==> src/rtl/inv_round_engine_pkg.sv <==
// rtl/inv_round_engine_pkg.sv - shared FSM type and GF(2^8) helpers for the inverse round engine
package inv_round_engine_pkg;

  typedef enum logic [1:0] {IDLE, SUB, MIX, DONE} state_t;

  localparam logic [8:0] GF_POLY = 9'h11b;
  localparam logic [3:0] IMC_C0 = 4'he;
  localparam logic [3:0] IMC_C1 = 4'hb;
  localparam logic [3:0] IMC_C2 = 4'hd;
  localparam logic [3:0] IMC_C3 = 4'h9;

  function automatic logic [7:0] xtime(input logic [7:0] b);
    return {b[6:0], 1'b0} ^ (b[7] ? GF_POLY[7:0] : 8'h00);
  endfunction

  // Coefficients are at most 4 bits wide, so three xtime steps cover them all.
  function automatic logic [7:0] gf_mul_const(input logic [7:0] b, input logic [3:0] c);
    logic [7:0] p;
    logic [7:0] acc;
    p   = b;
    acc = 8'h00;
    for (int k = 0; k < 4; k++) begin
      if (c[k]) acc = acc ^ p;
      p = xtime(p);
    end
    return acc;
  endfunction

  function automatic logic [127:0] inv_mix_cols(input logic [127:0] s);
    logic [127:0] o;
    o = '0;
    for (int c = 0; c < 4; c++) begin
      for (int r = 0; r < 4; r++) begin
        o[32*r+8*c +: 8] = gf_mul_const(s[32*r+8*c +: 8], IMC_C0)
                         ^ gf_mul_const(s[32*((r+1)%4)+8*c +: 8], IMC_C1)
                         ^ gf_mul_const(s[32*((r+2)%4)+8*c +: 8], IMC_C2)
                         ^ gf_mul_const(s[32*((r+3)%4)+8*c +: 8], IMC_C3);
      end
    end
    return o;
  endfunction

  function automatic logic [127:0] inv_shift_rows(input logic [127:0] s);
    return {s[103:96], s[127:104], s[79:64], s[95:80], s[55:32], s[63:56], s[31:0]};
  endfunction

endpackage

==> src/rtl/inv_round_engine_inv_sbox.sv <==
// rtl/inv_round_engine_inv_sbox.sv - combinational FIPS-197 inverse S-box
module inv_sbox
  import inv_round_engine_pkg::*;
(
  input  logic [7:0] data,
  output logic [7:0] result
);

  // Entry 0x00 sits in the top byte; ~data turns the byte value into a slice offset.
  localparam logic [2047:0] TABLE = {
    128'h52096ad53036a538bf40a39e81f3d7fb,
    128'h7ce339829b2fff87348e4344c4dee9cb,
    128'h547b9432a6c2233dee4c950b42fac34e,
    128'h082ea16628d924b2765ba2496d8bd125,
    128'h72f8f66486689816d4a45ccc5d65b692,
    128'h6c704850fdedb9da5e154657a78d9d84,
    128'h90d8ab008cbcd30af7e45805b8b34506,
    128'hd02c1e8fca3f0f02c1afbd0301138a6b,
    128'h3a9111414f67dcea97f2cfcef0b4e673,
    128'h96ac7422e7ad3585e2f937e81c75df6e,
    128'h47f11a711d29c5896fb7620eaa18be1b,
    128'hfc563e4bc6d279209adbc0fe78cd5af4,
    128'h1fdda8338807c731b11210592780ec5f,
    128'h60517fa919b54a0d2de57a9f93c99cef,
    128'ha0e03b4dae2af5b0c8ebbb3c83539961,
    128'h172b047eba77d626e169146355210c7d
  };

  assign result = TABLE[{~data, 3'b000} +: 8];

endmodule

==> src/rtl/inv_round_engine.sv <==
// rtl/inv_round_engine.sv - one AES inverse round, one InvSubBytes byte per cycle
module inv_round_engine
  import inv_round_engine_pkg::*;
#(
  parameter int NB_ROWS = 4
) (
  input  logic                    clk,
  input  logic                    rst,
  input  logic                    in_valid,
  output logic                    in_ready,
  input  logic [32*NB_ROWS-1:0]   state_in,
  input  logic [32*NB_ROWS-1:0]   round_key,
  input  logic                    last_round,
  output logic                    out_valid,
  input  logic                    out_ready,
  output logic [32*NB_ROWS-1:0]   state_out
);

  state_t         state;
  logic [3:0]     cnt;
  logic [127:0]   data;
  logic [127:0]   key;
  logic           last;
  logic [7:0]     sbox_in;
  logic [7:0]     sbox_out;
  logic [127:0]   keyed;
  logic [127:0]   mixed;

  assign in_ready = (state == IDLE);
  assign sbox_in  = data[{cnt, 3'b000} +: 8];
  assign keyed    = data ^ key;
  assign mixed    = last ? keyed : inv_mix_cols(keyed);

  inv_sbox u_inv_sbox (
    .data   (sbox_in),
    .result (sbox_out)
  );

  always_ff @(posedge clk) begin
    if (rst) begin
      state     <= IDLE;
      cnt       <= 4'd0;
      data      <= '0;
      key       <= '0;
      last      <= 1'b0;
      state_out <= '0;
      out_valid <= 1'b0;
    end else begin
      case (state)
        IDLE: if (in_valid) begin
          data  <= inv_shift_rows(state_in);
          key   <= round_key;
          last  <= last_round;
          cnt   <= 4'd0;
          state <= SUB;
        end
        SUB: begin
          data[{cnt, 3'b000} +: 8] <= sbox_out;
          cnt <= cnt + 4'd1;
          if (cnt == 4'd15) state <= MIX;
        end
        MIX: begin
          state_out <= mixed;
          out_valid <= 1'b1;
          state     <= DONE;
        end
        DONE: if (out_ready) begin
          out_valid <= 1'b0;
          state     <= IDLE;
        end
        default: state <= IDLE;
      endcase
    end
  end

endmodule

==> config.mk <==
export PLATFORM = asap7
export DESIGN_NAME = inv_round_engine
export DESIGN_NICKNAME = d
export VERILOG_FILES = /design/src/rtl/inv_round_engine_pkg.sv /design/src/rtl/inv_round_engine_inv_sbox.sv /design/src/rtl/inv_round_engine.sv
export SDC_FILE = /design/constraint.sdc
export NUM_CORES = 2
export LEC_CHECK = 0
export BUFFER_PORTS_ARGS = -buffer_cell BUFx2_ASAP7_75t_R
export CORE_MARGIN = 1
export CORE_UTILIZATION = 65
export CORNER = BC
export DETAILED_ROUTE_END_ITERATION = 10
export GPL_ROUTABILITY_DRIVEN = 0
export PLACE_DENSITY = 0.88
export SETUP_SLACK_MARGIN = 2.0
export SYNTH_ARGS = -nofsm -noshare
export SYNTH_HDL_FRONTEND = slang
export SYNTH_SLANG_ARGS = --single-unit
==> constraint.sdc <==
# times in ps, capacitances in fF
create_clock -name clk -period 727 [get_ports clk]
set_input_delay 145.4 -clock clk [delete_from_list [all_inputs] [get_ports clk]]
set_output_delay 145.4 -clock clk [all_outputs]
set_load 1 [all_outputs]
==> asap7_excerpts/config.mk <==
# From asap7/config.mk (excerpt)
# The design's config.mk overrides what is set with ?=.
export DONT_USE_CELLS          = *x1p*_ASAP7* *xp*_ASAP7*
export DONT_USE_CELLS          += SDF* ICG*
export IO_PLACER_H             ?= M4
export IO_PLACER_V             ?= M5
export PLACE_DENSITY ?= 0.60
export MIN_ROUTING_LAYER       ?= M2
export MIN_CLK_ROUTING_LAYER   ?= M4
export MAX_ROUTING_LAYER       ?= M7
==> asap7_excerpts/tech.lef <==
# From asap7/lef/asap7_tech_1x_201209.lef (excerpt)
LAYER M1
  TYPE ROUTING ;
  DIRECTION VERTICAL ;
  PITCH 0.036 ;
  WIDTH 0.018 ;
END M1
LAYER M2
  TYPE ROUTING ;
  DIRECTION HORIZONTAL ;
  WIDTH 0.018 ;
  PITCH 0.045 0.036 ;
END M2
LAYER M3
  TYPE ROUTING ;
  DIRECTION VERTICAL ;
  PITCH 0.036 ;
  WIDTH 0.018 ;
END M3
LAYER M4
  TYPE ROUTING ;
  DIRECTION HORIZONTAL ;
  PITCH 0.048 ;
  WIDTH 0.024 ;
END M4
LAYER M5
  TYPE ROUTING ;
  DIRECTION VERTICAL ;
  PITCH 0.048 ;
  WIDTH 0.024 ;
END M5
LAYER M6
  TYPE ROUTING ;
  DIRECTION HORIZONTAL ;
  PITCH 0.064 ;
  WIDTH 0.032 ;
END M6
LAYER M7
  TYPE ROUTING ;
  DIRECTION VERTICAL ;
  PITCH 0.064 ;
  WIDTH 0.032 ;
  TYPE ROUTING ;
  DIRECTION VERTICAL ;
END M7
# From asap7/lef/asap7sc7p5t_28_R_1x_220121a.lef (excerpt)
SITE asap7sc7p5t
  CLASS CORE ;
  SIZE 0.054 BY 0.270 ;
END asap7sc7p5t
==> asap7_excerpts/setRC.tcl <==
# From asap7/setRC.tcl (excerpt)
# kohm/um and fF/um, for estimates until the routed wires are extracted.
set_layer_rc -layer M2 -resistance 4.62311E-02 -capacitance 1.84542E-01
set_layer_rc -layer M3 -resistance 3.63251E-02 -capacitance 1.53955E-01
set_layer_rc -layer M4 -resistance 2.03083E-02 -capacitance 1.89434E-01
set_layer_rc -layer M5 -resistance 1.93005E-02 -capacitance 1.71593E-01
set_layer_rc -layer M6 -resistance 1.18619E-02 -capacitance 1.76146E-01
set_layer_rc -layer M7 -resistance 1.25311E-02 -capacitance 1.47030E-01
set_wire_rc -signal -resistance 3.23151E-02 -capacitance 1.73323E-01
set_wire_rc -clock -resistance 5.13971E-02 -capacitance 1.44549E-01
==> asap7_excerpts/cells.lib <==
/* Excerpt of the cell library that the flow read, with its values unchanged. It holds, for a
   selection of cell families, the type with the most total area after synthesis. Some cells of the
   worst setup path after synthesis are included. Some of that path's arcs have their delay table,
   with only the index points near the path's slews and loads. Where several tables fit an arc's
   edges, the slowest sets its delay; tables that set no delay on this path are left out. The other
   tables are samples, cut to their first index points. All files have the units and conditions of
   the first. Everything else is left out. */
/* asap7/lib/NLDM/asap7sc7p5t_AO_RVT_FF_nldm_211120.lib.gz */
library (asap7sc7p5t_AO_RVT_FF_nldm_211120) {
  delay_model : table_lookup;
  capacitive_load_unit (1,ff);
  leakage_power_unit : "1pW";
  time_unit : "1ps";
  voltage_unit : "1V";
  nom_temperature : 0;
  nom_voltage : 0.77;
  operating_conditions (PVT_0P77V_0C) {
    process : 1;
    temperature : 0;
    voltage : 0.77;
  }
  lu_table_template (delay_template_7x7_x1) {
    variable_1 : input_net_transition;
    variable_2 : total_output_net_capacitance;
  }
  cell (AO221x1_ASAP7_75t_R) {
    area : 0.1458;
    pin (Y) {
      direction : output;
      function : "(A1 * A2) + (B1 * B2) + (C)";
      max_capacitance : 46.08;
      timing () {
        related_pin : "A2";
        timing_sense : positive_unate;
        timing_type : combinational;
        when : "(A1 * B1 * !B2 * !C)";
        cell_fall (delay_template_7x7_x1) {
          index_1 ("10, 20");
          index_2 ("0.72, 1.44, 2.88");
          values ( \
            "22.137, 24.7101, 28.9707", \
            "23.9489, 26.5192, 30.7742" \
          );
        }
      }
    }
    pin (A1) {
      direction : input;
      capacitance : 0.524398;
      rise_capacitance : 0.51688;
      fall_capacitance : 0.524398;
    }
    pin (A2) {
      direction : input;
      capacitance : 0.490212;
      rise_capacitance : 0.487368;
      fall_capacitance : 0.490212;
    }
    pin (B1) {
      direction : input;
      capacitance : 0.570435;
      rise_capacitance : 0.570421;
      fall_capacitance : 0.570435;
    }
    pin (B2) {
      direction : input;
      capacitance : 0.537586;
      rise_capacitance : 0.537586;
      fall_capacitance : 0.532511;
    }
    pin (C) {
      direction : input;
      capacitance : 0.534412;
      rise_capacitance : 0.526688;
      fall_capacitance : 0.534412;
    }
  }
}
/* asap7/lib/NLDM/asap7sc7p5t_INVBUF_RVT_FF_nldm_220122.lib.gz */
library (asap7sc7p5t_INVBUF_RVT_FF_nldm_211120) {
  lu_table_template (delay_template_7x7_x1) {
    variable_1 : input_net_transition;
    variable_2 : total_output_net_capacitance;
  }
  cell (BUFx2_ASAP7_75t_R) {
    area : 0.0729;
    pin (Y) {
      direction : output;
      function : "A";
      max_capacitance : 92.16;
      timing () {
        related_pin : "A";
        timing_sense : positive_unate;
        timing_type : combinational;
        cell_fall (delay_template_7x7_x1) {
          index_1 ("5, 10, 20, 40");
          index_2 ("2.88, 5.76, 11.52, 23.04");
          values ( \
            "15.6055, 19.421, 26.363, 39.8217", \
            "17.2451, 21.0313, 27.9712, 41.4448", \
            "20.3794, 24.1683, 31.066, 44.5322", \
            "25.2633, 29.1814, 36.1697, 49.6531" \
          );
        }
      }
    }
    pin (A) {
      direction : input;
      capacitance : 0.577042;
      rise_capacitance : 0.577042;
      fall_capacitance : 0.576706;
    }
  }
}
/* asap7/lib/NLDM/asap7sc7p5t_OA_RVT_FF_nldm_211120.lib.gz */
library (asap7sc7p5t_OA_RVT_FF_nldm_211120) {
  lu_table_template (delay_template_7x7_x1) {
    variable_1 : input_net_transition;
    variable_2 : total_output_net_capacitance;
  }
  cell (OA211x2_ASAP7_75t_R) {
    area : 0.11664;
    leakage_power () {
      value : 109.87;
    }
    pin (Y) {
      direction : output;
      function : "(A1 * B * C) + (A2 * B * C)";
      max_capacitance : 92.16;
    }
    pin (A1) {
      direction : input;
      capacitance : 0.541166;
      rise_capacitance : 0.536639;
      fall_capacitance : 0.541166;
    }
    pin (A2) {
      direction : input;
      capacitance : 0.570419;
      rise_capacitance : 0.570067;
      fall_capacitance : 0.570419;
    }
    pin (B) {
      direction : input;
      capacitance : 0.437017;
      rise_capacitance : 0.437017;
      fall_capacitance : 0.430291;
    }
    pin (C) {
      direction : input;
      capacitance : 0.447261;
      rise_capacitance : 0.447261;
      fall_capacitance : 0.439142;
    }
  }
  cell (OA31x2_ASAP7_75t_R) {
    area : 0.2187;
    pin (Y) {
      direction : output;
      function : "(A1 * B1) + (A2 * B1) + (A3 * B1)";
      max_capacitance : 92.16;
      timing () {
        related_pin : "A3";
        timing_sense : positive_unate;
        timing_type : combinational;
        cell_fall (delay_template_7x7_x1) {
          index_1 ("10, 20");
          index_2 ("1.44, 2.88");
          values ( \
            "17.837, 20.3607", \
            "20.5818, 23.0957" \
          );
        }
      }
    }
    pin (A1) {
      direction : input;
      capacitance : 0.976859;
      rise_capacitance : 0.958731;
      fall_capacitance : 0.976859;
    }
    pin (A2) {
      direction : input;
      capacitance : 0.981166;
      rise_capacitance : 0.965254;
      fall_capacitance : 0.981166;
    }
    pin (A3) {
      direction : input;
      capacitance : 1.15869;
      rise_capacitance : 1.15869;
      fall_capacitance : 1.1571;
    }
    pin (B1) {
      direction : input;
      capacitance : 0.556164;
      rise_capacitance : 0.556164;
      fall_capacitance : 0.54864;
    }
  }
}
/* asap7/lib/NLDM/asap7sc7p5t_SIMPLE_RVT_FF_nldm_211120.lib.gz */
library (asap7sc7p5t_SIMPLE_RVT_FF_nldm_250407) {
  lu_table_template (delay_template_7x7) {
    variable_1 : input_net_transition;
    variable_2 : total_output_net_capacitance;
  }
  power_lut_template (power_template_7x7) {
    variable_1 : input_transition_time;
    variable_2 : total_output_net_capacitance;
  }
  cell (NAND2x1_ASAP7_75t_R) {
    area : 0.08748;
    cell_leakage_power : 73.0228;
    leakage_power () {
      value : 73.0228;
    }
    pin (Y) {
      direction : output;
      function : "(!A) + (!B)";
      max_capacitance : 46.08;
      timing () {
        related_pin : "B";
        timing_sense : negative_unate;
        timing_type : combinational;
        cell_fall (delay_template_7x7) {
          index_1 ("10, 20");
          index_2 ("0.72, 1.44");
          values ( \
            "6.2146, 8.04685", \
            "7.52647, 9.95867" \
          );
        }
      }
    }
    pin (A) {
      direction : input;
      capacitance : 1.07898;
      rise_capacitance : 1.07898;
      fall_capacitance : 1.04531;
    }
    pin (B) {
      direction : input;
      capacitance : 1.08055;
      rise_capacitance : 1.07894;
      fall_capacitance : 1.08055;
    }
  }
  cell (NOR3x1_ASAP7_75t_R) {
    area : 0.16038;
    pin (Y) {
      direction : output;
      function : "(!A * !B * !C)";
      max_capacitance : 46.08;
      timing () {
        related_pin : "C";
        timing_sense : negative_unate;
        timing_type : combinational;
        cell_rise (delay_template_7x7) {
          index_1 ("20, 40");
          index_2 ("2.88, 5.76, 11.52");
          values ( \
            "17.5203, 25.0658, 40.0496", \
            "20.1755, 28.3482, 43.5199" \
          );
        }
      }
    }
    pin (A) {
      direction : input;
      capacitance : 1.43523;
      rise_capacitance : 1.43523;
      fall_capacitance : 1.43052;
    }
    pin (B) {
      direction : input;
      capacitance : 1.39649;
      rise_capacitance : 1.34722;
      fall_capacitance : 1.39649;
    }
    pin (C) {
      direction : input;
      capacitance : 1.3572;
      rise_capacitance : 1.30257;
      fall_capacitance : 1.3572;
    }
  }
  cell (XNOR2x2_ASAP7_75t_R) {
    area : 0.16038;
    cell_leakage_power : 154.365;
    leakage_power () {
      value : 154.365;
    }
    pin (Y) {
      direction : output;
      function : "(A * B) + (!A * !B)";
      max_capacitance : 92.16;
      internal_power () {
        related_pin : "B";
        rise_power (power_template_7x7) {
          index_1 ("5, 10, 20");
          index_2 ("1.44, 2.88, 5.76");
          values ( \
            "1.28126, 1.30148, 1.31864", \
            "1.26902, 1.28803, 1.30624", \
            "1.2616, 1.28099, 1.29937" \
          );
        }
      }
    }
    pin (A) {
      direction : input;
      capacitance : 1.08224;
      rise_capacitance : 1.07583;
      fall_capacitance : 1.08224;
    }
    pin (B) {
      direction : input;
      capacitance : 1.01434;
      rise_capacitance : 1.01434;
      fall_capacitance : 0.918217;
    }
  }
}
/* asap7/lib/NLDM/asap7sc7p5t_SEQ_RVT_FF_nldm_220123.lib */
library (asap7sc7p5t_SEQ_RVT_FF_nldm_220123) {
  lu_table_template (delay_template_7x7) {
    variable_1 : input_net_transition;
    variable_2 : total_output_net_capacitance;
  }
  power_lut_template (passive_power_template_7x1) {
    variable_1 : input_transition_time;
  }
  cell (DFFHQNx1_ASAP7_75t_R) {
    area : 0.2916;
    leakage_power () {
      value : 150.698;
    }
    pin (QN) {
      direction : output;
      function : "IQN";
      max_capacitance : 46.08;
      timing () {
        related_pin : "CLK";
        timing_sense : non_unate;
        timing_type : rising_edge;
        cell_rise (delay_template_7x7) {
          index_1 ("5, 10, 20");
          index_2 ("0.72, 1.44, 2.88");
          values ( \
            "33.7549, 37.0862, 42.5329", \
            "35.3278, 38.6193, 44.0722", \
            "37.8917, 41.225, 46.6707" \
          );
        }
      }
    }
    pin (CLK) {
      direction : input;
      capacitance : 0.52201;
      rise_capacitance : 0.517449;
      fall_capacitance : 0.52201;
      internal_power () {
        when : "(!D * !QN)";
        fall_power (passive_power_template_7x1) {
          index_1 ("5, 10");
          values ( \
            "0.729938, 0.724046" \
          );
        }
      }
    }
    pin (D) {
      direction : input;
      capacitance : 0.62135;
      rise_capacitance : 0.62135;
      fall_capacitance : 0.619256;
    }
    ff (IQN,IQNN) {
      clocked_on : "CLK";
      next_state : "!D";
    }
  }
}
**Word-level counts from Yosys, hierarchy flattened**

Cells that the tools add are included.

- Word-level logic and storage cells: 297
- Input bits: 261
- Flip-flop bits (word level): 392

- Shift operators: 4
- Bitwise logic cells: 210
- Add/sub/neg operators: 2
- Reductions and logical operators: 7
- Eq/ne operators: 7
- Multiplexer cells: 60

Operators with widths:

| kind | number |
|---|---|
| variable part select 2048 x 12 -> 8 bit (first input constant) | 1 |
| XOR 8 bit | 167 |
| XOR 8 x 5 -> 8 bit | 41 |
| two-way mux 128 bit | 2 |
| case mux 128 bit (2 select lines) | 1 |
| two-way mux 5 bit | 48 |
| bitwise mux 128 bit | 1 |
| variable shift 8 x 9 -> 128 bit (first input constant) | 1 |
| variable part select 128 x 8 -> 8 bit | 1 |
| variable part select 8 x 9 -> 128 bit | 1 |
| XOR 128 bit | 1 |
| negation 7 -> 9 bit | 1 |
| inverter 8 bit | 1 |
| case mux 2 bit (4 select lines) | 1 |
| case mux 4 bit (2 select lines) | 1 |
| two-way mux 2 bit | 3 |
| inequality test 2 bit (second input constant) | 3 |
| AND reduction 2 bit | 3 |
| adder 4 x 1 -> 4 bit (second input constant) | 1 |
| equality test 2 bit (second input constant) | 2 |
| equality test 4 bit (second input constant) | 1 |
| two-way mux 4 bit | 1 |
| nonzero test 2 bit | 2 |
| AND reduction 3 bit | 1 |
| other kinds (4) | 4 |

**Logic depth before layout (Yosys ltp)**

- Word-level depth: 12
- Gate-level depth with buffers: 18
- Mapped depth without buffers: 11

**Modules after synthesis**

A second synthesis with hierarchy kept.

- Cells, all modules: 3808
- Area, all modules: 503.389 µm²

By module, submodules not included:

| module | area an instance (µm²) | cells each | instances | sequential area each (µm²) |
|---|---|---|---|---|
| inv_round_engine | 445.084 | 3241 | 1 | 114.307 |
| inv_sbox | 58.305 | 567 | 1 | 0.000 |

**Worst setup path after synthesis**

OpenSTA, ideal clock, no wires.

- Path type: register to register
- From: reg cnt[1]
- To: reg data[14]
- Stages on the path, launching flop included: 17
- Arrival: 369.7 ps
- Path buffers: 6
- Required time: 711.8 ps
- Path slack: 342.1 ps
- Cell sequence: DFFHQNx1 -> BUFx6f -> BUFx6f -> NAND2x1 -> OA211x2 -> OA33x2 -> AO221x1 -> BUFx2 -> BUFx3 -> BUFx2 -> OA211x2 -> OA31x2 -> OA31x2 -> OA33x2 -> BUFx2 -> NOR3x1 -> OA211x2

- Cells in the longest elaborated chain, start to end: 6
- Elaborated cells between the ends (all ways): 8

Ends and longest elaborated chain:

| what | RTL line | RTL |
|---|---|---|
| from (decl) | inv_round_engine.sv:20 | `logic [3:0] cnt;` |
| from (signal assigned) | inv_round_engine.sv:59 | `cnt <= cnt + 4'd1;` |
| variable part select 128 x 8 -> 8 bit | inv_round_engine.sv:30 | `assign sbox_in = data[{cnt, 3'b000} +: 8];` |
| inverter 8 bit | inv_round_engine_inv_sbox.sv:29 | `assign result = TABLE[{~data, 3'b000} +: 8];` |
| variable part select 2048 x 12 -> 8 bit | inv_round_engine_inv_sbox.sv:29 |  |
| variable part select 8 x 9 -> 128 bit | inv_round_engine.sv:58 | `data[{cnt, 3'b000} +: 8] <= sbox_out;` |
| bitwise mux 128 bit (*) | inv_round_engine.sv:58 |  |
| case mux 128 bit (2 select lines) (*) | inv_round_engine.sv:49 | `case (state)` |
| to (signal assigned) | inv_round_engine.sv:51 | `data <= inv_shift_rows(state_in);` |
| to (signal, indexed assignment) | inv_round_engine.sv:58 |  |
| to (decl) | inv_round_engine.sv:21 | `logic [127:0] data;` |

Mark *: on every way between the ends. The rest lies on a longest branch, timed or not.
A chain may end at the register's enable or synchronous reset.

**Worst setup path in the final report**

- From: reg cnt[1]
- To: reg data[12]

Same word-level chain as after synthesis.

**The excerpt's cells in the synthesized netlist**

Instances and area:

| cell | number | area of all instances (µm²) |
|---|---|---|
| XNOR2x2 | 854 | 136.965 |
| DFFHQNx1 | 392 | 114.307 |
| OA211x2 | 381 | 44.440 |
| NAND2x1 | 410 | 35.867 |
| BUFx2 | 246 | 17.933 |
| AO221x1 | 92 | 13.414 |
| NOR3x1 | 6 | 0.962 |
| OA31x2 | 2 | 0.437 |
| types not in the excerpt (34) | 1399 | 137.212 |
| all cells | 3782 | 501.537 |

**Worst setup path after synthesis, arc by arc**

OpenSTA, ideal clock, no wires.

- Path type: register to register
- Launch clock arrival: 0.0 ps

Arc by arc:

| cell | timing arc | edge in and out | slew at the input (ps) | load capacitance (fF) | arc delay (ps) |
|---|---|---|---|---|---|
| DFFHQNx1 | CLK -> QN | rise -> rise | 0.0 | 1.33 | 35.1 |
| BUFx6f | A -> Y | rise -> rise | 16.7 | 7.54 | 17.1 |
| BUFx6f | A -> Y | rise -> rise | 11.1 | 10.80 | 17.3 |
| NAND2x1 | B -> Y | rise -> fall | 14.2 | 0.43 | 5.9 |
| OA211x2 | B -> Y | fall -> fall | 7.2 | 0.61 | 24.6 |
| OA33x2 | A3 -> Y | fall -> fall | 9.1 | 1.42 | 29.3 |
| AO221x1 | A2 -> Y | fall -> fall | 12.1 | 0.58 | 22.0 |
| BUFx2 | A -> Y | fall -> fall | 8.1 | 4.59 | 18.9 |
| BUFx3 | A -> Y | fall -> fall | 14.5 | 7.00 | 20.5 |
| BUFx2 | A -> Y | fall -> fall | 14.9 | 6.85 | 23.9 |
| OA211x2 | B -> Y | fall -> fall | 20.0 | 1.16 | 29.7 |
| OA31x2 | A3 -> Y | fall -> fall | 10.5 | 0.98 | 17.2 |
| OA31x2 | A1 -> Y | fall -> fall | 8.6 | 0.61 | 16.4 |
| OA33x2 | A3 -> Y | fall -> fall | 7.6 | 0.58 | 27.1 |
| BUFx2 | A -> Y | fall -> fall | 9.8 | 7.12 | 22.6 |
| NOR3x1 | C -> Y | fall -> rise | 20.5 | 3.25 | 18.6 |
| OA211x2 | A1 -> Y | rise -> rise | 27.8 | 0.62 | 23.6 |

- Arrival: 369.7 ps
- Required time: 711.8 ps
- Path slack: 342.1 ps

==> qor.csv <==
stage,metric,value,unit
floorplan,chip height,29.78,microns
worst_setup_path,WP data arrival,658,ps
synth,Synth cell types,42,
drt,vias per cell,9.259,
final_layout,fill count,3567,
synth,top_reg_cell synth,DFFHQNx1,
worst_setup_path,worst r2r dst,data[12]$_SDFFE_PP0P_,
place,DP Area,521.0,sq um
clocking,clock sinks,392,
floorplan,DIE AREA,886.7,sq um
synth,top post-synthesis cells by count,"854 x XNOR2x2, 410 x NAND2x1, 392 x DFFHQNx1, 381 x OA211x2, 266 x AO21x1",
final_layout,Layout area overhead,6.061,%
place,I/O Buffers,390,
synth,cell with the most instances after synthesis,XNOR2x2,
sta,RSZ-0062 raised after global routing,false,
floorplan,chip width,29.78,microns
sta,Tmin final,603.1,ps
global_route,first-pass GRT wire length,20920,microns
sta,"Period Utilization, post-route",82.96,%
drt,DRC errors left,0,
clocking,postcts setup bufs,0,
worst_setup_path,WP data required,782,ps
drt,drt initial violations,1512,
drt,Final ANT Viol Nets,0,
sta,slew margin rel.,25.23,%
worst_setup_path,r2r setup slk,124,ps
synth,"Avg Cell Area, Syn",0.1326,sq um
power,PwrDens,13690,mW/mm^2
power,peak supply drop,5.728,mV
worst_setup_path,worst path cell trace,BUFx3 -> NAND2x1 -> OAI21x1 -> OA33x2 -> AO211x2 -> AND2x2 -> AO33x2 -> OR3x1 -> OA211x2 -> OA211x2 -> OR3x1 -> OAI22x1,
hold_path,worst hold start,state_out[84]$_SDFFE_PP0P_,
clocking,# hold bufs at CTS,0,
sta,Slew Limit Fails,0,
final_layout,design area,531.9,sq um
run_status,status,"complete, no violations",
hold_path,WHS Path Cells,2,
sta,# setup viols final,0,
worst_setup_path,crit path max-delay cell type,DFFHQNx2,
synth,synthesized cell area,501.5,sq um
clocking,Clock Latency Late Sink,79,ps
synth,post-synthesis sequential area ratio,22.79,%
final_layout,layout cell share with drive strength beyond 1,54.84,%
drt,vias,39230,
worst_setup_path,Critical Path Source Type,register,
synth,"FF+latch count, synth",392,
final_layout,Inserted Diodes,0,
drt,DRT Wirelength,15050,microns
sta,fmax,1658,MHz
sta,Least-Margin Pin Slew,239.3,ps
clocking,Num CTS Buffers,23,
synth,Mapped Nets,4043,
global_route,total gr overflow,0,
synth,Yosys top cell area share,27.31,%
power,Leakage,0.3906,uW
sta,Final Hold Fails,0,
clocking,post_cts resized,0,
floorplan,Initial Util,65.74,%
sta,Layout Skew,12.07,ps
synth,leading post-synthesis cells by cell area,"XNOR2x2 27%, DFFHQNx1 23%, OA211x2 8.9%, NAND2x1 7.2%, XOR2x2 5.0%",
clocking,CTS H-tree depth,1,
floorplan,# rows,102,
sta,Fin Setup TNS,0,ps
synth,YS warnings,1,
clocking,CTS tree,done,
worst_setup_path,Worst R2R Path Depth,12,
worst_setup_path,CP top delay family,compound AO/OA/AOI/OAI gates,
worst_setup_path,worst r2r src,cnt[1]$_SDFFE_PP0P_,
hold_path,hold crit path type,reg -> reg,
floorplan,I/O Pins,391,
synth,Synth async-reset ratio,0,%
global_route,total track usage,19.33,%
worst_setup_path,crit path kind,reg -> reg,
place,hpwl dp,11710,microns
clocking,CTS max path bufs,3,
drt,routed len/inst,3.552,microns
worst_setup_path,crit-path max cell delay,86,ps
clocking,CTS Root Cell,BUFx8,
worst_setup_path,"Buf+Inv Stages, Crit Path",1,
synth,Cells after Synth,3782,
global_route,largest net degree at the start of global routing,119,
final_layout,Nets,4225,
floorplan,Core Region,762.9,sq um
drt,drt pass-1 iters,5,
clocking,"Reg clk slew, reported paths",17,ps
worst_setup_path,Setup crit end kind,register,
worst_setup_path,Critical Path Fanout Max,52,
synth,top cell type by total area after synthesis,XNOR2x2,
run,max cap viols,0,
global_route,number of global-route vias before repair,32760,
hold_path,Hold Path End,state_out[84]$_SDFFE_PP0P_,
-- how the worst max path moves through the flow --
| stage | from | endpoint | slack, ps | depth (start not counted) |
|---|---|---|---|---|
| after floorplan | cnt[1]$_SDFFE_PP0P_ | data[14]$_SDFFE_PP0P_ | 342 | 16 |
| after global placement | cnt[1]$_SDFFE_PP0P_ | data[124]$_SDFFE_PP0P_ | 168 | 13 |
| after detailed placement | cnt[1]$_SDFFE_PP0P_ | data[92]$_SDFFE_PP0P_ | 164 | 13 |
| after CTS | cnt[1]$_SDFFE_PP0P_ | data[76]$_SDFFE_PP0P_ | 151 | 13 |
| after global routing | cnt[1]$_SDFFE_PP0P_ | data[76]$_SDFFE_PP0P_ | 128 | 12 |
| final | cnt[1]$_SDFFE_PP0P_ | data[12]$_SDFFE_PP0P_ | 124 | 12 |
-- layout make-up --
type,instances,area (sq um),area share (%)
inverters,223,9.842,1.850
repair buffers,431,32.66,6.140
clock buffers,31,8.573,1.612
well taps,256,7.465,1.403
multi-input cells,2893,357.0,67.11
flip-flops and latches,392,114.3,21.49
clock inverters,11,2.085,0.3920
-- worst reg2reg max path, stage delays in order (launching register included) --
cell	delay, ps
DFFHQNx2	86
BUFx3	56
NAND2x1	55
OAI21x1	13
OA33x2	32
AO211x2	67
AND2x2	64
AO33x2	32
OR3x1	21
OA211x2	26
OA211x2	28
OR3x1	77
OAI22x1	27
-- cell families (layout without fill, tap and decap cells) --
group / Yosys count / after routing / synth area share (%)
AOI/OAI and AO/OA: 1088 / 1088 / 24.71
buffers and inverters: 497 / 696 / 6.067
and+or+nand+nor: 794 / 794 / 14.10
xor gates and xnor gates: 1011 / 1011 / 32.33
DFF: 392 / 392 / 22.79
-- flip-flops by register name (all words and copies together) (netlist names) --
name       flops
data         128
out_valid      1
last           1
state          2
key          128
cnt            4
state_out    128
-- layout by cell type, fill, tap and decap left out, drive strengths merged, types with 2 or more instances in the layout --
cell type and count:
AOI211 7, AND2 180, AND5 2, OR5 4, AO221 92, XOR2 157, OAI21 25, AND4 11
INV 230, OA31 2, CKINVDC 4, AOI221 7, AOI21 128, OA22 6, NOR2 29, BUF 462
AOI22 14, OR2 18, NAND3 3, NAND2 410, OR3 64, AND3 49, DFFHQN 392, NOR3 6
OA33 6, OA211 381, AO22 8, XNOR2 854, OR4 18, OA21 89, AO21 266, OAI22 24
AO33 3, AO32 24, OA222 2
-- power breakdown --
group	leakage (uW)	internal, uW	switching (uW)
Sequential	0.0638	881	73.1
Combinational	0.317	3540	2110
Clock	0.00966	350	326
Total	0.391	4770	2510
-- per-layer routing --
metal  vias up  GRT usage, %  wire, microns
M7           -        0.1311             12
M6           2        0.4098             65
M5          60         6.540            861
M4         714         10.36           2924
M3        4591         35.59           6593
M2       20620         42.56           4591
M1       13240             -              -
-- through the flow --
step           instances  setup slack (ps)  util (%)  power, uW  hold WS, ps
2_1_floorplan       3782             342.1         -       6046        41.71
3_3_place_gp        4193             168.2     68.27       6472        42.69
3_5_place_dp        4194             164.4     68.29       6536        44.33
4_1_cts             4236             151.0     69.68       7197        44.90
5_1_grt             4237             127.9     69.72       7388        46.06
6_report            4237             123.9     69.72       7282        45.16
(Power assumes the default switching activity.)
